<file path="src/rtl/imem_loader_pkg.sv">
// Shared definitions for the boot-time instruction memory loader.
// Optional checksum phase is built in when IMEM_LOADER_CHECKSUM_EN is defined.
package imem_loader_pkg;

   typedef enum logic [2:0] {
      S_HDR,
      S_DATA,
      S_CHK,
      S_DONE,
      S_ERR
   } state_t;

   localparam int unsigned HDR_BYTES  = 4;
   localparam int unsigned WORD_BYTES = 4;

endpackage

</file>
<file path="src/rtl/imem_loader_if.sv">
// Byte stream (valid/ready) plus instruction memory write port of the loader.
// master = byte source / memory side, slave = the loader itself.
interface imem_loader_if #(
   parameter int ADDR_W = 32
);

   logic              in_valid;
   logic [7:0]        in_byte;
   logic              in_ready;
   logic              mem_we;
   logic [ADDR_W-1:0] mem_addr;
   logic [31:0]       mem_wdata;

   modport master (
      output in_valid,
      output in_byte,
      input  in_ready,
      input  mem_we,
      input  mem_addr,
      input  mem_wdata
   );

   modport slave (
      input  in_valid,
      input  in_byte,
      output in_ready,
      output mem_we,
      output mem_addr,
      output mem_wdata
   );

endinterface

</file>
<file path="src/rtl/imem_loader_byte_assembler.sv">
// Collects four accepted bytes into a little-endian word; word_valid pulses
// combinationally on the byte that completes the word, so the caller can register it.
module byte_assembler
   import imem_loader_pkg::*;
(
   input  logic        clk,
   input  logic        rst_n,
   input  logic        clear,
   input  logic        byte_valid,
   input  logic [7:0]  byte_in,
   output logic        word_valid,
   output logic [31:0] word
);

   logic [1:0]  idx;
   logic [23:0] sr;

   // Earlier bytes sit in sr with the oldest at the bottom, the newest byte goes on top.
   assign word_valid = byte_valid && (idx == 2'(WORD_BYTES - 1));
   assign word       = {byte_in, sr};

   always_ff @(posedge clk or negedge rst_n) begin
      if (!rst_n) begin
         idx <= '0;
         sr  <= '0;
      end else if (clear) begin
         idx <= '0;
         sr  <= '0;
      end else if (byte_valid) begin
         idx <= idx + 2'd1;
         sr  <= {byte_in, sr[23:8]};
      end
   end

endmodule

</file>
<file path="src/rtl/imem_loader.sv">
// Boot loader: header word count, then N words written to instruction memory,
// core held in reset until done. IMEM_LOADER_CHECKSUM_EN adds a trailing checksum check.
module imem_loader
   import imem_loader_pkg::*;
#(
   parameter int unsigned       DEPTH     = 1024,
   parameter int                ADDR_W    = 32,
   parameter logic [ADDR_W-1:0] BASE_ADDR = '0
) (
   input  logic          clk,
   input  logic          rst_n,
   imem_loader_if.slave  bus,
   output logic          cpu_rst_n,
   output logic          load_done,
   output logic          load_err
);

   localparam int CNT_W = $clog2(DEPTH) + 1;

   state_t                 state;
   state_t                 next_state;
   logic                   accept;
   logic                   asm_clear;
   logic                   word_valid;
   logic [31:0]            asm_word;
   logic [HDR_BYTES*8-1:0] hdr_count;
   logic                   hdr_take;
   logic                   data_take;
   logic [CNT_W-1:0]       k;
   logic [CNT_W-1:0]       n_q;

   assign accept    = bus.in_valid && bus.in_ready;
   assign hdr_count = asm_word;
   assign hdr_take  = (state == S_HDR) && word_valid;
   assign data_take = (state == S_DATA) && word_valid;
   assign asm_clear = hdr_take || (state == S_DONE) || (state == S_ERR);

   byte_assembler u_asm (
      .clk        (clk),
      .rst_n      (rst_n),
      .clear      (asm_clear),
      .byte_valid (accept),
      .byte_in    (bus.in_byte),
      .word_valid (word_valid),
      .word       (asm_word)
   );

`ifdef IMEM_LOADER_CHECKSUM_EN
   logic [31:0] csum;

   always_ff @(posedge clk or negedge rst_n) begin
      if (!rst_n) begin
         csum <= '0;
      end else if (data_take) begin
         csum <= csum + asm_word;
      end
   end
`endif

   always_ff @(posedge clk or negedge rst_n) begin
      if (!rst_n) begin
         state <= S_HDR;
      end else begin
         state <= next_state;
      end
   end

   // The last data word finishes on its write cycle, so load_done follows the final strobe.
   always_comb begin
      next_state = state;
      unique case (state)
         S_HDR: begin
            if (word_valid) begin
               if (hdr_count == '0) begin
`ifdef IMEM_LOADER_CHECKSUM_EN
                  next_state = S_CHK;
`else
                  next_state = S_DONE;
`endif
               end else if (hdr_count > 32'(DEPTH)) begin
                  next_state = S_ERR;
               end else begin
                  next_state = S_DATA;
               end
            end
         end
         S_DATA: begin
            if (bus.mem_we && (k == n_q)) begin
`ifdef IMEM_LOADER_CHECKSUM_EN
               next_state = S_CHK;
`else
               next_state = S_DONE;
`endif
            end
         end
`ifdef IMEM_LOADER_CHECKSUM_EN
         S_CHK: begin
            if (word_valid) begin
               next_state = (asm_word == csum) ? S_DONE : S_ERR;
            end
         end
`endif
         default: next_state = state;
      endcase
   end

   // Status outputs are registered from next_state so they change on the same edge as state.
   always_ff @(posedge clk or negedge rst_n) begin
      if (!rst_n) begin
         bus.in_ready  <= 1'b0;
         bus.mem_we    <= 1'b0;
         bus.mem_addr  <= BASE_ADDR;
         bus.mem_wdata <= '0;
         cpu_rst_n     <= 1'b0;
         load_done     <= 1'b0;
         load_err      <= 1'b0;
         k             <= '0;
         n_q           <= '0;
      end else begin
         bus.in_ready <= (next_state == S_HDR) || (next_state == S_DATA) ||
                         (next_state == S_CHK);
         bus.mem_we   <= data_take;
         cpu_rst_n    <= (next_state == S_DONE);
         load_done    <= (next_state == S_DONE);
         load_err     <= (next_state == S_ERR);
         if (hdr_take) begin
            n_q <= hdr_count[CNT_W-1:0];
         end
         if (data_take) begin
            bus.mem_addr  <= BASE_ADDR + ADDR_W'({k, 2'b00});
            bus.mem_wdata <= asm_word;
            k             <= k + CNT_W'(1);
         end
      end
   end

endmodule

</file>
<file path="src/flat_wrapper.sv">
// flat-port wrapper written by rule: the top's interface ports become plain ports
module imem_loader_flat import imem_loader_pkg::*;
#(
   parameter int unsigned       DEPTH     = 1024,
   parameter int                ADDR_W    = 32,
   parameter logic [ADDR_W-1:0] BASE_ADDR = '0
)
  (clk, rst_n, cpu_rst_n, load_done, load_err, bus_in_valid, bus_in_byte, bus_in_ready, bus_mem_we, bus_mem_addr, bus_mem_wdata);
  imem_loader_if #(.ADDR_W(ADDR_W)) bus_i ();
  input  logic clk;
  input  logic rst_n;
  output logic cpu_rst_n;
  output logic load_done;
  output logic load_err;
  input wire logic [$bits(bus_i.in_valid)-1:0] bus_in_valid;
  input wire logic [$bits(bus_i.in_byte)-1:0] bus_in_byte;
  output wire logic [$bits(bus_i.in_ready)-1:0] bus_in_ready;
  output wire logic [$bits(bus_i.mem_we)-1:0] bus_mem_we;
  output wire logic [$bits(bus_i.mem_addr)-1:0] bus_mem_addr;
  output wire logic [$bits(bus_i.mem_wdata)-1:0] bus_mem_wdata;
  assign bus_i.in_valid = bus_in_valid;
  assign bus_i.in_byte = bus_in_byte;
  assign bus_in_ready = bus_i.in_ready;
  assign bus_mem_we = bus_i.mem_we;
  assign bus_mem_addr = bus_i.mem_addr;
  assign bus_mem_wdata = bus_i.mem_wdata;
  imem_loader #(.DEPTH(DEPTH), .ADDR_W(ADDR_W), .BASE_ADDR(BASE_ADDR)) u_core (.clk(clk), .rst_n(rst_n), .bus(bus_i), .cpu_rst_n(cpu_rst_n), .load_done(load_done), .load_err(load_err));
endmodule
</file>
<file path="config.mk">
export PLATFORM = ihp-sg13g2
export DESIGN_NAME = imem_loader_flat
export DESIGN_NICKNAME = d
export VERILOG_FILES = /design/src/rtl/imem_loader_pkg.sv /design/src/rtl/imem_loader_if.sv /design/src/rtl/imem_loader_byte_assembler.sv /design/src/rtl/imem_loader.sv /design/src/flat_wrapper.sv
export SDC_FILE = /design/constraint.sdc
export NUM_CORES = 1
export LEC_CHECK = 0
export BUFFER_PORTS_ARGS = -buffer_cell sg13g2_buf_2
export CELL_PAD_IN_SITES_DETAIL_PLACEMENT = 0
export CELL_PAD_IN_SITES_GLOBAL_PLACEMENT = 1
export CORE_MARGIN = 22
export CORE_UTILIZATION = 42
export CTS_BUF_LIST = sg13g2_buf_2 sg13g2_buf_4 sg13g2_buf_8
export CTS_CLUSTER_DIAMETER = 40
export DETAILED_ROUTE_END_ITERATION = 6
export PLACE_DENSITY = 0.81
export SLEW_MARGIN = 20
export SYNTH_ARGS = -nofsm -noshare
export SYNTH_HDL_FRONTEND = slang
export SYNTH_SLANG_ARGS = --single-unit
export TNS_END_PERCENT = 20
</file>
<file path="constraint.sdc">
create_clock -name clk -period 1.05 [get_ports clk]
set_input_delay 0.0525 -clock clk [delete_from_list [all_inputs] [get_ports clk]]
set_output_delay 0.0525 -clock clk [all_outputs]
set_load 0.005 [all_outputs]
</file>
<file path="ihp-sg13g2_excerpts/config.mk">
# Some lines of ihp-sg13g2/config.mk
# A value set with ?= is a default, which the design's own settings replace.
export DONT_USE_CELLS += \
sg13g2_lgcp_1 \
sg13g2_sighold \
sg13g2_slgcp_1 \
sg13g2_dfrbp_2
export IO_PLACER_V ?= Metal2
export IO_PLACER_H ?= Metal3
export MIN_ROUTING_LAYER    ?= Metal2
export MAX_ROUTING_LAYER    ?= Metal5
</file>
<file path="ihp-sg13g2_excerpts/tech.lef">
# Some lines of ihp-sg13g2/lef/sg13g2_tech.lef
LAYER Metal1
  TYPE ROUTING ;
  DIRECTION HORIZONTAL ;
  PITCH 0.42 ;
  WIDTH 0.16 ;
END Metal1
LAYER Metal2
  TYPE ROUTING ;
  DIRECTION VERTICAL ;
  PITCH 0.48 ;
  WIDTH 0.20 ;
END Metal2
LAYER Metal3
  TYPE ROUTING ;
  DIRECTION HORIZONTAL ;
  PITCH 0.42 ;
  WIDTH 0.20 ;
END Metal3
LAYER Metal4
  TYPE ROUTING ;
  DIRECTION VERTICAL ;
  PITCH 0.48 ;
  WIDTH 0.20 ;
END Metal4
LAYER Metal5
  TYPE ROUTING ;
  DIRECTION HORIZONTAL ;
  PITCH 0.42 ;
  WIDTH 0.20 ;
END Metal5
# Some lines of ihp-sg13g2/lef/sg13g2_stdcell.lef
SITE CoreSite
  CLASS CORE ;
  SIZE 0.48 BY 3.78 ;
END CoreSite
</file>
<file path="ihp-sg13g2_excerpts/setRC.tcl">
# Some lines of ihp-sg13g2/setRC.tcl
# Resistance in kohm and capacitance in pF, per um of wire. Final timing uses extracted values instead.
set_layer_rc -layer Metal2 -resistance 2.53519E-03 -capacitance 1.69121E-04
set_layer_rc -layer Metal3 -resistance 1.54329E-03 -capacitance 1.82832E-04
set_layer_rc -layer Metal4 -resistance 6.31424E-04 -capacitance 1.66454E-04
set_layer_rc -layer Metal5 -resistance 6.84051E-04 -capacitance 8.57431E-05
set_wire_rc -signal -resistance 2.07259E-03 -capacitance 1.73072E-04
set_wire_rc -clock -resistance 2.48603E-03 -capacitance 1.44812E-04
</file>
<file path="ihp-sg13g2_excerpts/cells.lib">
/* Excerpt of the cell library that the flow read, with its values unchanged. It holds, for a
   selection of cell families, the type with the most instances after synthesis (run 1). It also
   covers part of the worst setup path after synthesis (run 1). Delay tables are given for some arcs
   of that path, cut to the rows and columns near its slews and loads. Where several tables fit an
   arc's edges, the slowest sets its delay; tables that set no delay on this path are left out. The
   other tables are samples, cut to their first index points. Other cells, attributes and tables are
   omitted. */
/* ihp-sg13g2/lib/sg13g2_stdcell_typ_1p20V_25C.lib */
library (sg13g2_stdcell_typ_1p20V_25C) {
  delay_model : table_lookup;
  capacitive_load_unit (1,pf);
  leakage_power_unit : "1pW";
  time_unit : "1ns";
  voltage_unit : "1V";
  nom_temperature : 25;
  nom_voltage : 1.2;
  operating_conditions (sg13g2_stdcell_typ_1p20V_25C) {
    process : 1;
    temperature : 25;
    voltage : 1.2;
  }
  power_lut_template (POWER_7x7ds1) {
    variable_1 : input_transition_time;
    variable_2 : total_output_net_capacitance;
  }
  lu_table_template (TIMING_DELAY_7x7ds1) {
    variable_1 : input_net_transition;
    variable_2 : total_output_net_capacitance;
  }
  power_lut_template (passive_POWER_7x1ds1) {
    variable_1 : input_transition_time;
  }
  cell (sg13g2_and2_1) {
    area : 9.072;
    pin (X) {
      direction : "output";
      function : "(A*B)";
      timing () {
        related_pin : "B";
        timing_sense : positive_unate;
        timing_type : combinational;
        cell_rise (TIMING_DELAY_7x7ds1) {
          index_1 ("0.0186, 0.0966, 0.174");
          index_2 ("0.001, 0.0234, 0.039");
          values ( \
            "0.0708644, 0.139707, 0.183297", \
            "0.101782, 0.171414, 0.21506", \
            "0.12286, 0.19369, 0.237393" \
          );
        }
      }
    }
    pin (A) {
      direction : "input";
      capacitance : 0.00254256;
    }
    pin (B) {
      direction : "input";
      capacitance : 0.00253612;
    }
  }
  cell (sg13g2_and4_2) {
    area : 16.3296;
    pin (X) {
      direction : "output";
      function : "(A*B*C*D)";
      timing () {
        related_pin : "D";
        timing_sense : positive_unate;
        timing_type : combinational;
        cell_rise (TIMING_DELAY_7x7ds1) {
          index_1 ("0.0186, 0.0966, 0.174");
          index_2 ("0.001, 0.0468, 0.078");
          values ( \
            "0.16799, 0.266941, 0.314442", \
            "0.1966, 0.295924, 0.343739", \
            "0.218312, 0.318436, 0.366087" \
          );
        }
      }
    }
    pin (A) {
      direction : "input";
      capacitance : 0.00237367;
    }
    pin (B) {
      direction : "input";
      capacitance : 0.00249258;
    }
    pin (C) {
      direction : "input";
      capacitance : 0.00249039;
    }
    pin (D) {
      direction : "input";
      capacitance : 0.0024971;
    }
  }
  cell (sg13g2_buf_1) {
    area : 7.2576;
    cell_leakage_power : 110.317;
    pin (X) {
      direction : "output";
      function : "A";
    }
    pin (A) {
      direction : "input";
      capacitance : 0.00226339;
    }
  }
  cell (sg13g2_buf_4) {
    area : 14.5152;
    pin (X) {
      direction : "output";
      function : "A";
      timing () {
        related_pin : "A";
        timing_sense : positive_unate;
        timing_type : combinational;
        cell_fall (TIMING_DELAY_7x7ds1) {
          index_1 ("0.0186, 0.0966, 0.174");
          index_2 ("0.001, 0.0936");
          values ( \
            "0.0624446, 0.126646", \
            "0.0998451, 0.165055", \
            "0.124525, 0.191821" \
          );
        }
      }
    }
    pin (A) {
      direction : "input";
      capacitance : 0.00370215;
    }
  }
  cell (sg13g2_dfrbpq_1) {
    area : 48.9888;
    cell_leakage_power : 510.516;
    pin (Q) {
      direction : "output";
      function : "IQ";
      timing () {
        related_pin : "CLK";
        timing_sense : non_unate;
        timing_type : rising_edge;
        cell_rise (TIMING_DELAY_7x7ds1) {
          index_1 ("0.0186, 0.0966, 0.174");
          index_2 ("0.001, 0.0234, 0.039");
          values ( \
            "0.156312, 0.221556, 0.264872", \
            "0.193883, 0.259702, 0.303134", \
            "0.219552, 0.28525, 0.328671" \
          );
        }
      }
    }
    pin (CLK) {
      direction : "input";
      capacitance : 0.00276968;
      internal_power () {
        rise_power (passive_POWER_7x1ds1) {
          index_1 ("0.0186, 0.0966, 0.174");
          values ( \
            "0.0110468, 0.0106605, 0.0106869" \
          );
        }
      }
    }
    pin (D) {
      direction : "input";
      capacitance : 0.00141962;
    }
    pin (RESET_B) {
      direction : "input";
      capacitance : 0.00508666;
    }
    ff (IQ,IQN) {
      clear : "RESET_B'";
      clocked_on : "CLK";
      next_state : "D";
    }
  }
  cell (sg13g2_inv_4) {
    area : 10.8864;
    pin (Y) {
      direction : "output";
      function : "!(A)";
      timing () {
        related_pin : "A";
        timing_sense : negative_unate;
        timing_type : combinational;
        cell_rise (TIMING_DELAY_7x7ds1) {
          index_1 ("0.0186, 0.0966");
          index_2 ("0.001, 0.0936");
          values ( \
            "0.01671, 0.0844096", \
            "0.031066, 0.126824" \
          );
        }
      }
    }
    pin (A) {
      direction : "input";
      capacitance : 0.0112211;
    }
  }
  cell (sg13g2_mux2_1) {
    area : 18.144;
    cell_leakage_power : 246.339;
    pin (X) {
      direction : "output";
      function : "(!S*A0)+(S*A1)";
      internal_power () {
        related_pin : "S";
        rise_power (POWER_7x7ds1) {
          index_1 ("0.0186, 0.0966, 0.174");
          index_2 ("0.001, 0.0234");
          values ( \
            "0.00907677, 0.00945737", \
            "0.00898543, 0.00934673", \
            "0.00895423, 0.00924473" \
          );
        }
      }
    }
    pin (A0) {
      direction : "input";
      capacitance : 0.00278055;
    }
    pin (A1) {
      direction : "input";
      capacitance : 0.00288461;
    }
    pin (S) {
      direction : "input";
      capacitance : 0.00505031;
    }
  }
  cell (sg13g2_nand2_1) {
    area : 7.2576;
    cell_leakage_power : 81.2456;
    pin (Y) {
      direction : "output";
      function : "!(A*B)";
      timing () {
        related_pin : "B";
        timing_sense : negative_unate;
        timing_type : combinational;
        cell_fall (TIMING_DELAY_7x7ds1) {
          index_1 ("0.0186, 0.0966");
          index_2 ("0.001, 0.0234");
          values ( \
            "0.0350609, 0.128175", \
            "0.0596944, 0.16506" \
          );
        }
      }
    }
    pin (A) {
      direction : "input";
      capacitance : 0.00288593;
    }
    pin (B) {
      direction : "input";
      capacitance : 0.00297812;
    }
  }
  cell (sg13g2_xnor2_1) {
    area : 14.5152;
    pin (Y) {
      direction : "output";
      function : "!(A^B)";
      timing () {
        related_pin : "B";
        timing_sense : positive_unate;
        timing_type : combinational;
        when : "A";
        cell_fall (TIMING_DELAY_7x7ds1) {
          index_1 ("0.0186, 0.0966");
          index_2 ("0.001, 0.0234, 0.039");
          values ( \
            "0.0719399, 0.16319, 0.226812", \
            "0.103958, 0.197621, 0.261463" \
          );
        }
      }
    }
    pin (A) {
      direction : "input";
      capacitance : 0.00562179;
    }
    pin (B) {
      direction : "input";
      capacitance : 0.00508831;
    }
  }
}
</file>
The excerpt's cells in the synthesized netlist (run 1) --
Instances and area:
- dfrbpq_1 | count 98, area of all instances 4800.9 um2
- nand2_1 | count 61, area of all instances 442.7 um2
- mux2_1 | count 51, area of all instances 925.3 um2
- buf_1 | count 33, area of all instances 239.5 um2
- xnor2_1 | count 21, area of all instances 304.8 um2
- and2_1 | count 3, area of all instances 27.2 um2
- and4_2 | count 1, area of all instances 16.3 um2
- buf_4 | count 1, area of all instances 14.5 um2
- inv_4 | count 1, area of all instances 10.9 um2
- other types (19) | count 81, area of all instances 787.4 um2
- total | count 351, area of all instances 7569.7 um2

Worst setup path after synthesis (run 1), arc by arc --
Ideal clock, no wire load.
Start of the path: path type register to register, clock arrival at the launching flip-flop 0.0000 ns
Arcs:
- dfrbpq_1 | timing arc CLK to Q, edges rise to rise, input slew 0.0000 ns, load 0.0107 pF, arc delay 0.1755 ns
- and2_1 | timing arc B to X, edges rise to rise, input slew 0.0543 ns, load 0.0083 pF, arc delay 0.1077 ns
- and4_1 | timing arc C to X, edges rise to rise, input slew 0.0477 ns, load 0.0031 pF, arc delay 0.1540 ns
- nand2_1 | timing arc B to Y, edges rise to fall, input slew 0.0398 ns, load 0.0036 pF, arc delay 0.0527 ns
- buf_4 | timing arc A to X, edges fall to fall, input slew 0.0442 ns, load 0.0458 pF, arc delay 0.1059 ns
- inv_4 | timing arc A to Y, edges fall to rise, input slew 0.0495 ns, load 0.0137 pF, arc delay 0.0332 ns
- and4_2 | timing arc D to X, edges rise to rise, input slew 0.0270 ns, load 0.0146 pF, arc delay 0.2004 ns
- nand3_1 | timing arc C to Y, edges rise to fall, input slew 0.0649 ns, load 0.0051 pF, arc delay 0.0976 ns
- xnor2_1 | timing arc B to Y, edges fall to fall, input slew 0.0792 ns, load 0.0014 pF, arc delay 0.0986 ns
At the end point: arrival 1.0257 ns, required time 0.9268 ns, setup slack -0.0988 ns

==> results.sh, run 1 <==
export IMPL_status="finished, violations left"
export IMPL_violations="max-fanout violations, negative setup slack"
export IMPL_ys_ff_latch=98
export IMPL_metal3_usage_pct=9.88
export IMPL_grt_pass1_vias=3354
export IMPL_cts_root_buffer="buf_4"
export IMPL_ys_warn_count=1
export IMPL_timing_final_crit_share_pct=112
export IMPL_fmax_mhz=847
export IMPL_wl_per_cell_microns=25.3
export IMPL_finalSetupViolations=60
export IMPL_fin_nets=557
export IMPL_syn_area_sq_um=7570
export IMPL_fin_crit_ns=1.18
export IMPL_cts_buffers=17
export IMPL_vdd_drop_max_mv=19.3
export IMPL_syn_mean_instance_area_sq_um=21.6
export IMPL_timing_final_hold_violations=0
export IMPL_seq_area_sq_um=4800
export IMPL_layout_drive_gt1_share_pct=22.0
export IMPL_ios=80
export IMPL_grt_overflow=0
export IMPL_finalWirelength_microns=14100
export IMPL_core_rowCount=35
export IMPL_synth_top_area_share_pct=63.4
export IMPL_crit_path_start_kind="register"
export IMPL_finalClockSkew_ns=0.00451
export IMPL_start_util_pct=42.7
export IMPL_n_antenna_cell=0
export IMPL_grt_pass1_wl_microns=22100
export IMPL_die_height_microns=178
export IMPL_yosysUniqueCellTypes=28
export IMPL_path_max_fanout=3
export IMPL_n_tap_cell=0
export IMPL_gp_congestion=0.535
export IMPL_ys_seq_area_share_pct=63.4
export IMPL_path_class="reg2reg"
export IMPL_tightestPinTransition_ns=0.230
export IMPL_fin_util_pct=55.7
export IMPL_cts_tree="built"
export IMPL_via_count=2997
export IMPL_cts_sinks=98
export IMPL_die_area_sq_um=31800
export IMPL_hold_ws_ns=0.108
export IMPL_min_path_type="in2reg"
export IMPL_ys_top_cells_by_area="dfrbpq_1, mux2_1, nand2_1"
export IMPL_grt_max_degree=17
export IMPL_vias_per_cell=5.37
export IMPL_cts_clk_slew_worst_paths_ns=0.04
export IMPL_die_w_microns=178
export IMPL_clk_latency_ns=0.34
export IMPL_cp_required_ns=1.27
export IMPL_dp_hpwl_microns=11100
export IMPL_first_pass_iters=4
export IMPL_dr_first_iter_drc_count=129
export IMPL_antenna_found_initial=0
export IMPL_drv_fanout=1
export IMPL_clockBufferDepth=2
export IMPL_nFillCells=937
export IMPL_rsz0062_at_grt="yes"
export IMPL_slew_viol_final=0
export IMPL_power_density_nw_per_um2=921
export IMPL_total_leakage_power_uw=0.554
export IMPL_portBuffers=58
export IMPL_finalWorstSetupSlack_ns=-0.130
export IMPL_gr_usage_metal4_pct=0
export IMPL_htree_levels=4
export IMPL_core_area_sq_um=17700
export IMPL_grt_usage_pct=6.29
export IMPL_endpoint_kind="register"
export IMPL_area_delta_synth_final_pct=30.5
export IMPL_final_cell_mix="buf_1, dfrbpq_1, buf_2"
export IMPL_dp_cells=506
export IMPL_slew_headroom_pct=90.8
export IMPL_synth_ff_type="dfrbpq_1"
export IMPL_final_common_cell="buf_1"
export IMPL_arrival_ns=1.40
export IMPL_multi_input_area_sq_um=2550
export IMPL_drc=0
export IMPL_use_metal2_pct=16.0
export IMPL_drv_cap=0
export IMPL_fin_cells=558
export IMPL_grt_busiest_layer="Metal2"
export IMPL_synthCells=351
export IMPL_yosys_area_top_type="dfrbpq_1"
export IMPL_ant_nets=0
==> where the power goes <==
part,total (uW),switching (uW),internal (uW)
clock,2110,924,1190
combinational,1310,727,582
sequential,5670,125,5540
total,9090,1780,7320
==> repair_timing <==
item                                   CTS  global route
setup buffers                            5             7
endpoints found under the hold margin   19             0
setup endpoints to repair               83            96
pin swaps                                7             7
hold buffers                             9             0
gates resized for setup                 27            19
==> critical path, stage by stage (launching register included) <==
cell	delay, ns
dfrbpq_1	0.18
and2_2	0.11
and4_1	0.18
nand2_2	0.11
buf_8	0.11
nor4_2	0.15
nand3_1	0.13
xnor2_1	0.11
==> Yosys cell counts, drive strengths merged (3+ instances only) <==
cell     n
nand3    6
xnor2   21
o21ai    5
nor3     4
a21oi   25
buf     37
nor4     9
inv      4
nor2     8
nand2   61
dfrbpq  98
mux2    51
nand4    7
xor2     3
and2     3
==> state kept, by name (all words and copies together), names as in the netlist <==
signal	count
u_core.bus.mem_wdata	32
u_core.u_asm.sr	24
u_core.bus.mem_addr	11
u_core.k	11
u_core.n_q	11
u_core.state	3
u_core.u_asm.idx	2
u_core.bus.in_ready	1
u_core.bus.mem_we	1
u_core.cpu_rst_n	1
u_core.load_err	1
==> metrics by stage <==
stage               TNS [ns]  worst slack (ns)  power (uW)  instance area (sq um)
floorplan             -0.149           -0.0608        6340                   7760
global placement       -4.96            -0.138        6830                   8870
detailed placement     -7.01            -0.142        6870                   8870
CTS                    -5.47            -0.134        9050                   9740
global route           -7.87            -0.215        9440                   9880
finish                 -3.65            -0.130        9090                   9880
==> layout make-up <==
type	instances	area share (%)
Clock buffer	17	3.97
Timing Repair Buffer	193	18.9
Clock inverter	14	0.772
Tie cell	21	1.54
Multi-Input combinational cell	211	25.9
Sequential cell	98	48.6
Inverter	4	0.276
==> layer usage <==
metal / wire, microns / vias to the layer above / share of wire [%]
Metal2: 7910 / 1322 / 56
Metal3: 6020 / 30 / 43
Metal1: - / 1645 / -
Metal5: 0 / - / 0
Metal4: 161 / 0 / 1.1
==> cells by family (layout without fill, tap and decap cells) <==
logic type	Yosys count	count (layout)	synth area share, %
AO/OA/AOI/OAI	31	31	3.76
XOR/XNOR	24	24	4.60
buffers and inverters	41	228	4.07
flip-flops	98	98	63.4
multiplexers	51	51	12.2
other	1	21	0.0959
AND/OR/NAND/NOR	105	105	11.8
==> final timing paths <==
check / to / depth (start not counted) / slack [ns] / startpoint
max: u_core.k[10] / 7 / -0.13 / u_core.bus.in_ready
min: u_core.u_asm.idx[0] / 5 / 0.11 / bus_in_valid
max reg2reg: u_core.k[10] / 7 / -0.13 / u_core.bus.in_ready
min reg2reg: u_core.bus.mem_wdata[10] / 2 / 0.30 / u_core.bus.mem_wdata[10]
max in group asynchronous: u_core.k[9] / 4 / 0.32 / rst_n
min in group asynchronous: u_core.bus.mem_wdata[27] / 2 / 0.32 / rst_n
Note: power is estimated with default switching activity, not from simulation.
==> run 2, diff against run 1 <==
==> constraint.sdc (replaced) <==
create_clock -name clk -period 1.05 [get_ports clk]
set_input_delay 0.21 -clock clk [delete_from_list [all_inputs] [get_ports clk]]
set_output_delay 0.21 -clock clk [all_outputs]
set_load 0.005 [all_outputs]
==> results.sh, run 2 (synthesized netlist as in run 1, its figures left out) <==
export IMPL_status="finished, violations left"
export IMPL_violations="max-fanout violations, negative setup slack"
export IMPL_slew_headroom_pct=85.4
export IMPL_critPathBufInv=1
export IMPL_cp_required_ns=1.27
export IMPL_crit_cells=7
export IMPL_r2r_cells=7
export IMPL_total_leakage_power_uw=0.559
export IMPL_largest_reg_flops=32
export IMPL_reg2reg_from="u_core.u_asm.sr[19]"
export IMPL_regMostFlops="u_core.bus.mem_wdata"
export IMPL_via_count=3087
export IMPL_drc=0
export IMPL_worst_path_dominant_cell_family="simple AND/OR/NAND/NOR gates"
export IMPL_metal3_usage_pct=9.66
export IMPL_placed_cell_area_sq_um=8930
export IMPL_grt_pass1_wl_microns=22100
export IMPL_cts_tree="built"
export IMPL_worstReg2RegEnd="u_core.cpu_rst_n"
export IMPL_die_area_sq_um=31800
export IMPL_crit_chain="nor4_2 > nand4_1 > buf_2 > nor4_2 > or3_1 > and2_2 > and2_1"
export IMPL_cts_buffers=17
export IMPL_grt_usage_pct=6.26
export IMPL_htree_levels=4
export IMPL_clockBufferDepth=2
export IMPL_area_delta_synth_final_pct=29.3
export IMPL_fin_nets=548
export IMPL_place_ws_ns=-0.224
export IMPL_core_area_sq_um=17700
export IMPL_fmax_mhz=814
export IMPL_drv_cap=0
export IMPL_timing_final_crit_share_pct=117
export IMPL_path_max_fanout=3
export IMPL_finalClockSkew_ns=0.00614
export IMPL_arrival_ns=1.45
export IMPL_cts_sinks=98
export IMPL_crit_path_start_kind="register"
export IMPL_cpMostUsedCell="nor4_2"
export IMPL_first_pass_iters=4
export IMPL_grt_pass1_vias=3303
export IMPL_finalSetupViolations=81
export IMPL_slew_viol_final=0
export IMPL_vdd_drop_max_mv=5.87
export IMPL_crit_path_start="u_core.u_asm.sr[19]"
export IMPL_power_density_nw_per_um2=943
export IMPL_use_metal2_pct=16.1
export IMPL_reg_top3="u_core.bus.mem_wdata x32, u_core.u_asm.sr x24"
export IMPL_dp_hpwl_microns=11200
export IMPL_n_tap_cell=0
export IMPL_tightestPinTransition_ns=0.365
export IMPL_gr_usage_metal4_pct=0
export IMPL_timing_final_hold_violations=0
export IMPL_path_class="reg2reg"
export IMPL_clk_latency_ns=0.34
export IMPL_start_util_pct=42.7
export IMPL_die_w_microns=178
export IMPL_finalWirelength_microns=14600
export IMPL_cts_root_buffer="buf_4"
export IMPL_final_cell_mix="buf_1, dfrbpq_1, buf_2"
export IMPL_gp_congestion=0.557
export IMPL_ios=80
export IMPL_layout_drive_gt1_share_pct=27.3
export IMPL_fin_area_sq_um=9790
export IMPL_min_path_type="in2async"
export IMPL_antenna_found_initial=0
export IMPL_n_antenna_cell=0
export IMPL_ant_nets=0
export IMPL_rsz0062_at_grt="yes"
export IMPL_finalWorstSetupSlack_ns=-0.179
export IMPL_dr_first_iter_drc_count=104
export IMPL_die_height_microns=178
export IMPL_reg2reg_slack_ns=-0.18
export IMPL_max_stage_delay_ns=0.19
export IMPL_endpoint="u_core.cpu_rst_n"
export IMPL_vias_per_cell=5.62
export IMPL_grt_overflow=0
export IMPL_wl_per_cell_microns=26.6
export IMPL_cts_clk_slew_worst_paths_ns=0.04
export IMPL_nFillCells=945
export IMPL_grt_busiest_layer="Metal2"
export IMPL_portBuffers=58
export IMPL_drv_fanout=1
export IMPL_fin_crit_ns=1.23
export IMPL_grt_max_degree=17
export IMPL_endpoint_kind="register"
export IMPL_core_rowCount=35
export IMPL_crit_slowest_cell="dfrbpq_2"
run 2: cell type report:
| cell class | count | area (sq um) | area share (%) |
|---|---|---|---|
| sequential | 98 | 4810 | 49.1 |
| inverter | 4 | 27.2 | 0.278 |
| multi-input combinational | 211 | 2680 | 27.3 |
| clock buffer | 17 | 392 | 4.00 |
| clock inverter | 14 | 76.2 | 0.778 |
| timing repair buffer | 184 | 1660 | 16.9 |
| tie | 21 | 152 | 1.56 |
run 2: through the flow:
step	setup TNS [ns]	power [uW]	hold slack (ns)	std cells	utilization [%]
finish	-5.26	9230	0.136	549	55.2
global route	-10.54	9560	0.117	549	55.2
CTS	-2.94	9170	0.118	544	54.3
detailed placement	-13.10	6900	0.291	509	50.4
global placement	-11.78	6870	0.298	509	50.4
floorplan	-0.207	6330	0.270	371	-
run 2: worst min-delay path by stage:
stage                        startpoint                  endpoint  cells past startpoint
3_5_place_dp     u_core.bus.mem_addr[2]    u_core.bus.mem_addr[2]                      2
4_1_cts                  bus_in_byte[7]       u_core.u_asm.sr[23]                      4
5_1_grt                  bus_in_byte[1]       u_core.u_asm.sr[17]                      4
3_3_place_gp     u_core.bus.mem_addr[2]    u_core.bus.mem_addr[2]                      2
2_1_floorplan  u_core.bus.mem_wdata[10]  u_core.bus.mem_wdata[10]                      2
6_report                          rst_n           u_core.load_err                      1
run 2: where the power goes:
group          internal [uW]  switching, uW  total, uW
Combinational            613            822       1430
Sequential              5550            128       5670
Clock                   1190            932       2120
run 2: repair_timing:
| item | CTS | global route |
|---|---|---|
| hold buffers | 0 | 0 |
| endpoints found under the setup margin | 90 | 93 |
| setup buffers | 4 | 6 |
| pin swaps | 13 | 5 |
| gates resized for setup | 34 | 26 |
run 2: layer usage:
metal | share of wire (%) | wire, microns
Metal2 | 55 | 8050
Metal3 | 43 | 6270
Metal4 | 2.1 | 308
Metal5 | 0 | 0
==> run 3, diff against run 2 <==
--- a/config.mk
+++ b/config.mk
@@ -8,12 +8,12 @@
 export BUFFER_PORTS_ARGS = -buffer_cell sg13g2_buf_2
 export CELL_PAD_IN_SITES_DETAIL_PLACEMENT = 0
 export CELL_PAD_IN_SITES_GLOBAL_PLACEMENT = 1
-export CORE_MARGIN = 22
-export CORE_UTILIZATION = 42
+export CORE_MARGIN = 20
+export CORE_UTILIZATION = 45
 export CTS_BUF_LIST = sg13g2_buf_2 sg13g2_buf_4 sg13g2_buf_8
 export CTS_CLUSTER_DIAMETER = 40
 export DETAILED_ROUTE_END_ITERATION = 6
-export PLACE_DENSITY = 0.81
+export PLACE_DENSITY = 0.82
 export SLEW_MARGIN = 20
 export SYNTH_ARGS = -nofsm -noshare
 export SYNTH_HDL_FRONTEND = slang
==> constraint.sdc (replaced) <==
create_clock -name clk -period 1.3 [get_ports clk]
set_input_delay 0.26 -clock clk [delete_from_list [all_inputs] [get_ports clk]]
set_output_delay 0.26 -clock clk [all_outputs]
set_load 0.005 [all_outputs]
==> results.sh, run 3 (synthesized netlist as in run 1, its figures left out) <==
export IMPL_switching_share_pct=19.1
export IMPL_path_class="reg2reg"
export IMPL_start_util_pct=47.0
export IMPL_via_count=2797
export IMPL_crit_slowest_cell="dfrbpq_1"
export IMPL_p_sw_uw=1370
export IMPL_path_max_fanout=7
export IMPL_timing_final_crit_share_pct=93.2
export IMPL_dr_first_iter_drc_count=132
export IMPL_dp_cells=472
export IMPL_cts_root_buffer="buf_4"
export IMPL_die_area_sq_um=28800
export IMPL_drv_cap=0
export IMPL_grt_max_degree=17
export IMPL_gp_congestion=0.548
export IMPL_final_common_cell="dfrbpq_1"
export IMPL_vias_per_cell=5.56
export IMPL_finalSetupViolations=0
export IMPL_p_clk_share_pct=23.6
export IMPL_slew_viol_final=0
export IMPL_cts_clk_slew_worst_paths_ns=0.04
export IMPL_rsz0062_at_grt="no"
export IMPL_power_density_nw_per_um2=790
export IMPL_fin_crit_ns=1.21
export IMPL_drv_fanout=1
export IMPL_vdd_drop_max_mv=7.51
export IMPL_grt_overflow=0
export IMPL_critPathBufInv=2
export IMPL_fin_util_pct=56.4
export IMPL_fin_nets=502
export IMPL_total_leakage_power_uw=0.496
export IMPL_arrival_ns=1.43
export IMPL_htree_levels=4
export IMPL_worst_path_dominant_cell_family="simple AND/OR/NAND/NOR gates"
export IMPL_min_path_type="in2reg"
export IMPL_timing_final_hold_violations=0
export IMPL_multi_input_area_sq_um=2480
export IMPL_fin_cells=503
export IMPL_status="finished, violations left"
export IMPL_power_internal_uw=5810
export IMPL_cts_buffers=17
export IMPL_drc=0
export IMPL_wl_per_cell_microns=26.5
export IMPL_layout_drive_gt1_share_pct=19.1
export IMPL_n_tap_cell=0
export IMPL_combPwrFrac_pct=12.5
export IMPL_nFillCells=829
export IMPL_clk_latency_ns=0.33
export IMPL_grt_pass1_wl_microns=20700
export IMPL_core_area_sq_um=16100
export IMPL_violations="max-fanout violations"
export IMPL_die_height_microns=170
export IMPL_cts_sinks=98
export IMPL_first_pass_iters=4
export IMPL_endpoint_kind="register"
export IMPL_wl_metal4_microns=130
export IMPL_max_stage_delay_ns=0.18
export IMPL_antenna_found_initial=0
export IMPL_cp_required_ns=1.52
export IMPL_finalWirelength_microns=13300
export IMPL_seq_area_sq_um=4800
export IMPL_area_delta_synth_final_pct=20.0
export IMPL_regMostFlops="u_core.bus.mem_wdata"
export IMPL_p_seq_share_pct=63.9
export IMPL_dp_hpwl_microns=10500
export IMPL_tightestPinTransition_ns=0.243
export IMPL_cts_tree="built"
export IMPL_grt_usage_pct=6.43
export IMPL_grt_pass1_vias=3070
export IMPL_slew_headroom_pct=90.3
export IMPL_wl_metal2_microns=7310
export IMPL_portBuffers=58
export IMPL_finalClockSkew_ns=0.00474
export IMPL_fmax_mhz=826
export IMPL_die_w_microns=170
export IMPL_ios=80
export IMPL_core_rowCount=33
export IMPL_reg_top3="u_core.bus.mem_wdata x32, u_core.u_asm.sr x24"
export IMPL_wl_metal3_microns=5870
export IMPL_largest_reg_flops=32
export IMPL_n_antenna_cell=0
export IMPL_fin_setup_tns_ns=0
export IMPL_final_cell_mix="dfrbpq_1, buf_2, buf_1"
export IMPL_crit_path_start_kind="register"
export IMPL_crit_chain="and2_1 > and4_1 > nand2_2 > buf_2 > buf_1 > mux2_1"
export IMPL_ant_nets=0
export IMPL_clockBufferDepth=2
==> run 3: cell count changes in the layout (fill, tap and decap cells not counted), moves of 3 or more <==
cell and change:
dfrbpq_1 +3, dfrbpq_2 -3, nor2_1 +3, buf_2 -6, a21oi_1 +19, buf_1 -29
nor2_2 -3, buf_8 -5, buf_4 -5, nor4_2 -5, nor4_1 +5, a21oi_2 -19
==> run 3: power by group through the flow <==
stage                     logic (uW)  clock network (uW)  registers [uW]
after floorplan                  456                   0            4640
after CTS                        876                1720            4590
after detailed placement         870                   0            4640
after global routing             997                1830            4610
after global placement           854                   0            4630
final                            894                1700            4590
==> run 3: final cells by class <==
class	count	area share (%)
clock inverter	14	0.839
tie	21	1.68
sequential	98	52.8
clock buffer	17	4.31
inverter	4	0.300
timing repair buffer	138	12.7
multi-input combinational	211	27.3
==> run 3: timing repair <==
action	4_1_cts	5_1_grt
setup endpoints to repair	24	46
pin swaps	0	1
hold buffers	0	0
gates resized for setup	3	8
setup buffers	0	0
==> run 3: layer usage <==
metal | global-route usage, % | part of all wire, % | vias up
Metal1 | - | - | 1525
Metal2 | 16.2 | 55 | 1240
Metal3 | 10.2 | 44 | 30
Metal4 | 0 | 0.98 | 2
Metal5 | 0 | 0.038 | -
==> run 3: worst paths after layout <==
path,slack (ns),cells after the start,to,from
setup reg to reg,0.09,6,u_core.bus.mem_wdata[24],u_core.bus.in_ready
setup / recovery,0.09,6,u_core.bus.mem_wdata[24],u_core.bus.in_ready
hold / removal,0.11,3,u_core.u_asm.sr[21],bus_in_byte[5]
min in group asynchronous,0.27,2,u_core.bus.mem_wdata[24],rst_n
hold reg to reg,0.29,2,u_core.bus.mem_wdata[10],u_core.bus.mem_wdata[10]
max in group asynchronous,0.70,3,u_core.n_q[9],rst_n
==> run 3: metrics by stage <==
stage	worst slack, ns	hold WS (ns)	area, sq um	total power (uW)
6_report	0.0889	0.113	9080	7180
5_1_grt	0.00888	0.0887	9080	7440
4_1_cts	0.0195	0.104	9040	7190
3_5_place_dp	-0.174	0.281	8570	5510
3_3_place_gp	-0.102	0.276	8570	5480
2_1_floorplan	0.0933	0.270	7710	5100
==> run 3: worst min-delay path: stages <==
cell	delay, ns
buf_2	0.07
nand2_1	0.03
a21oi_1	0.05
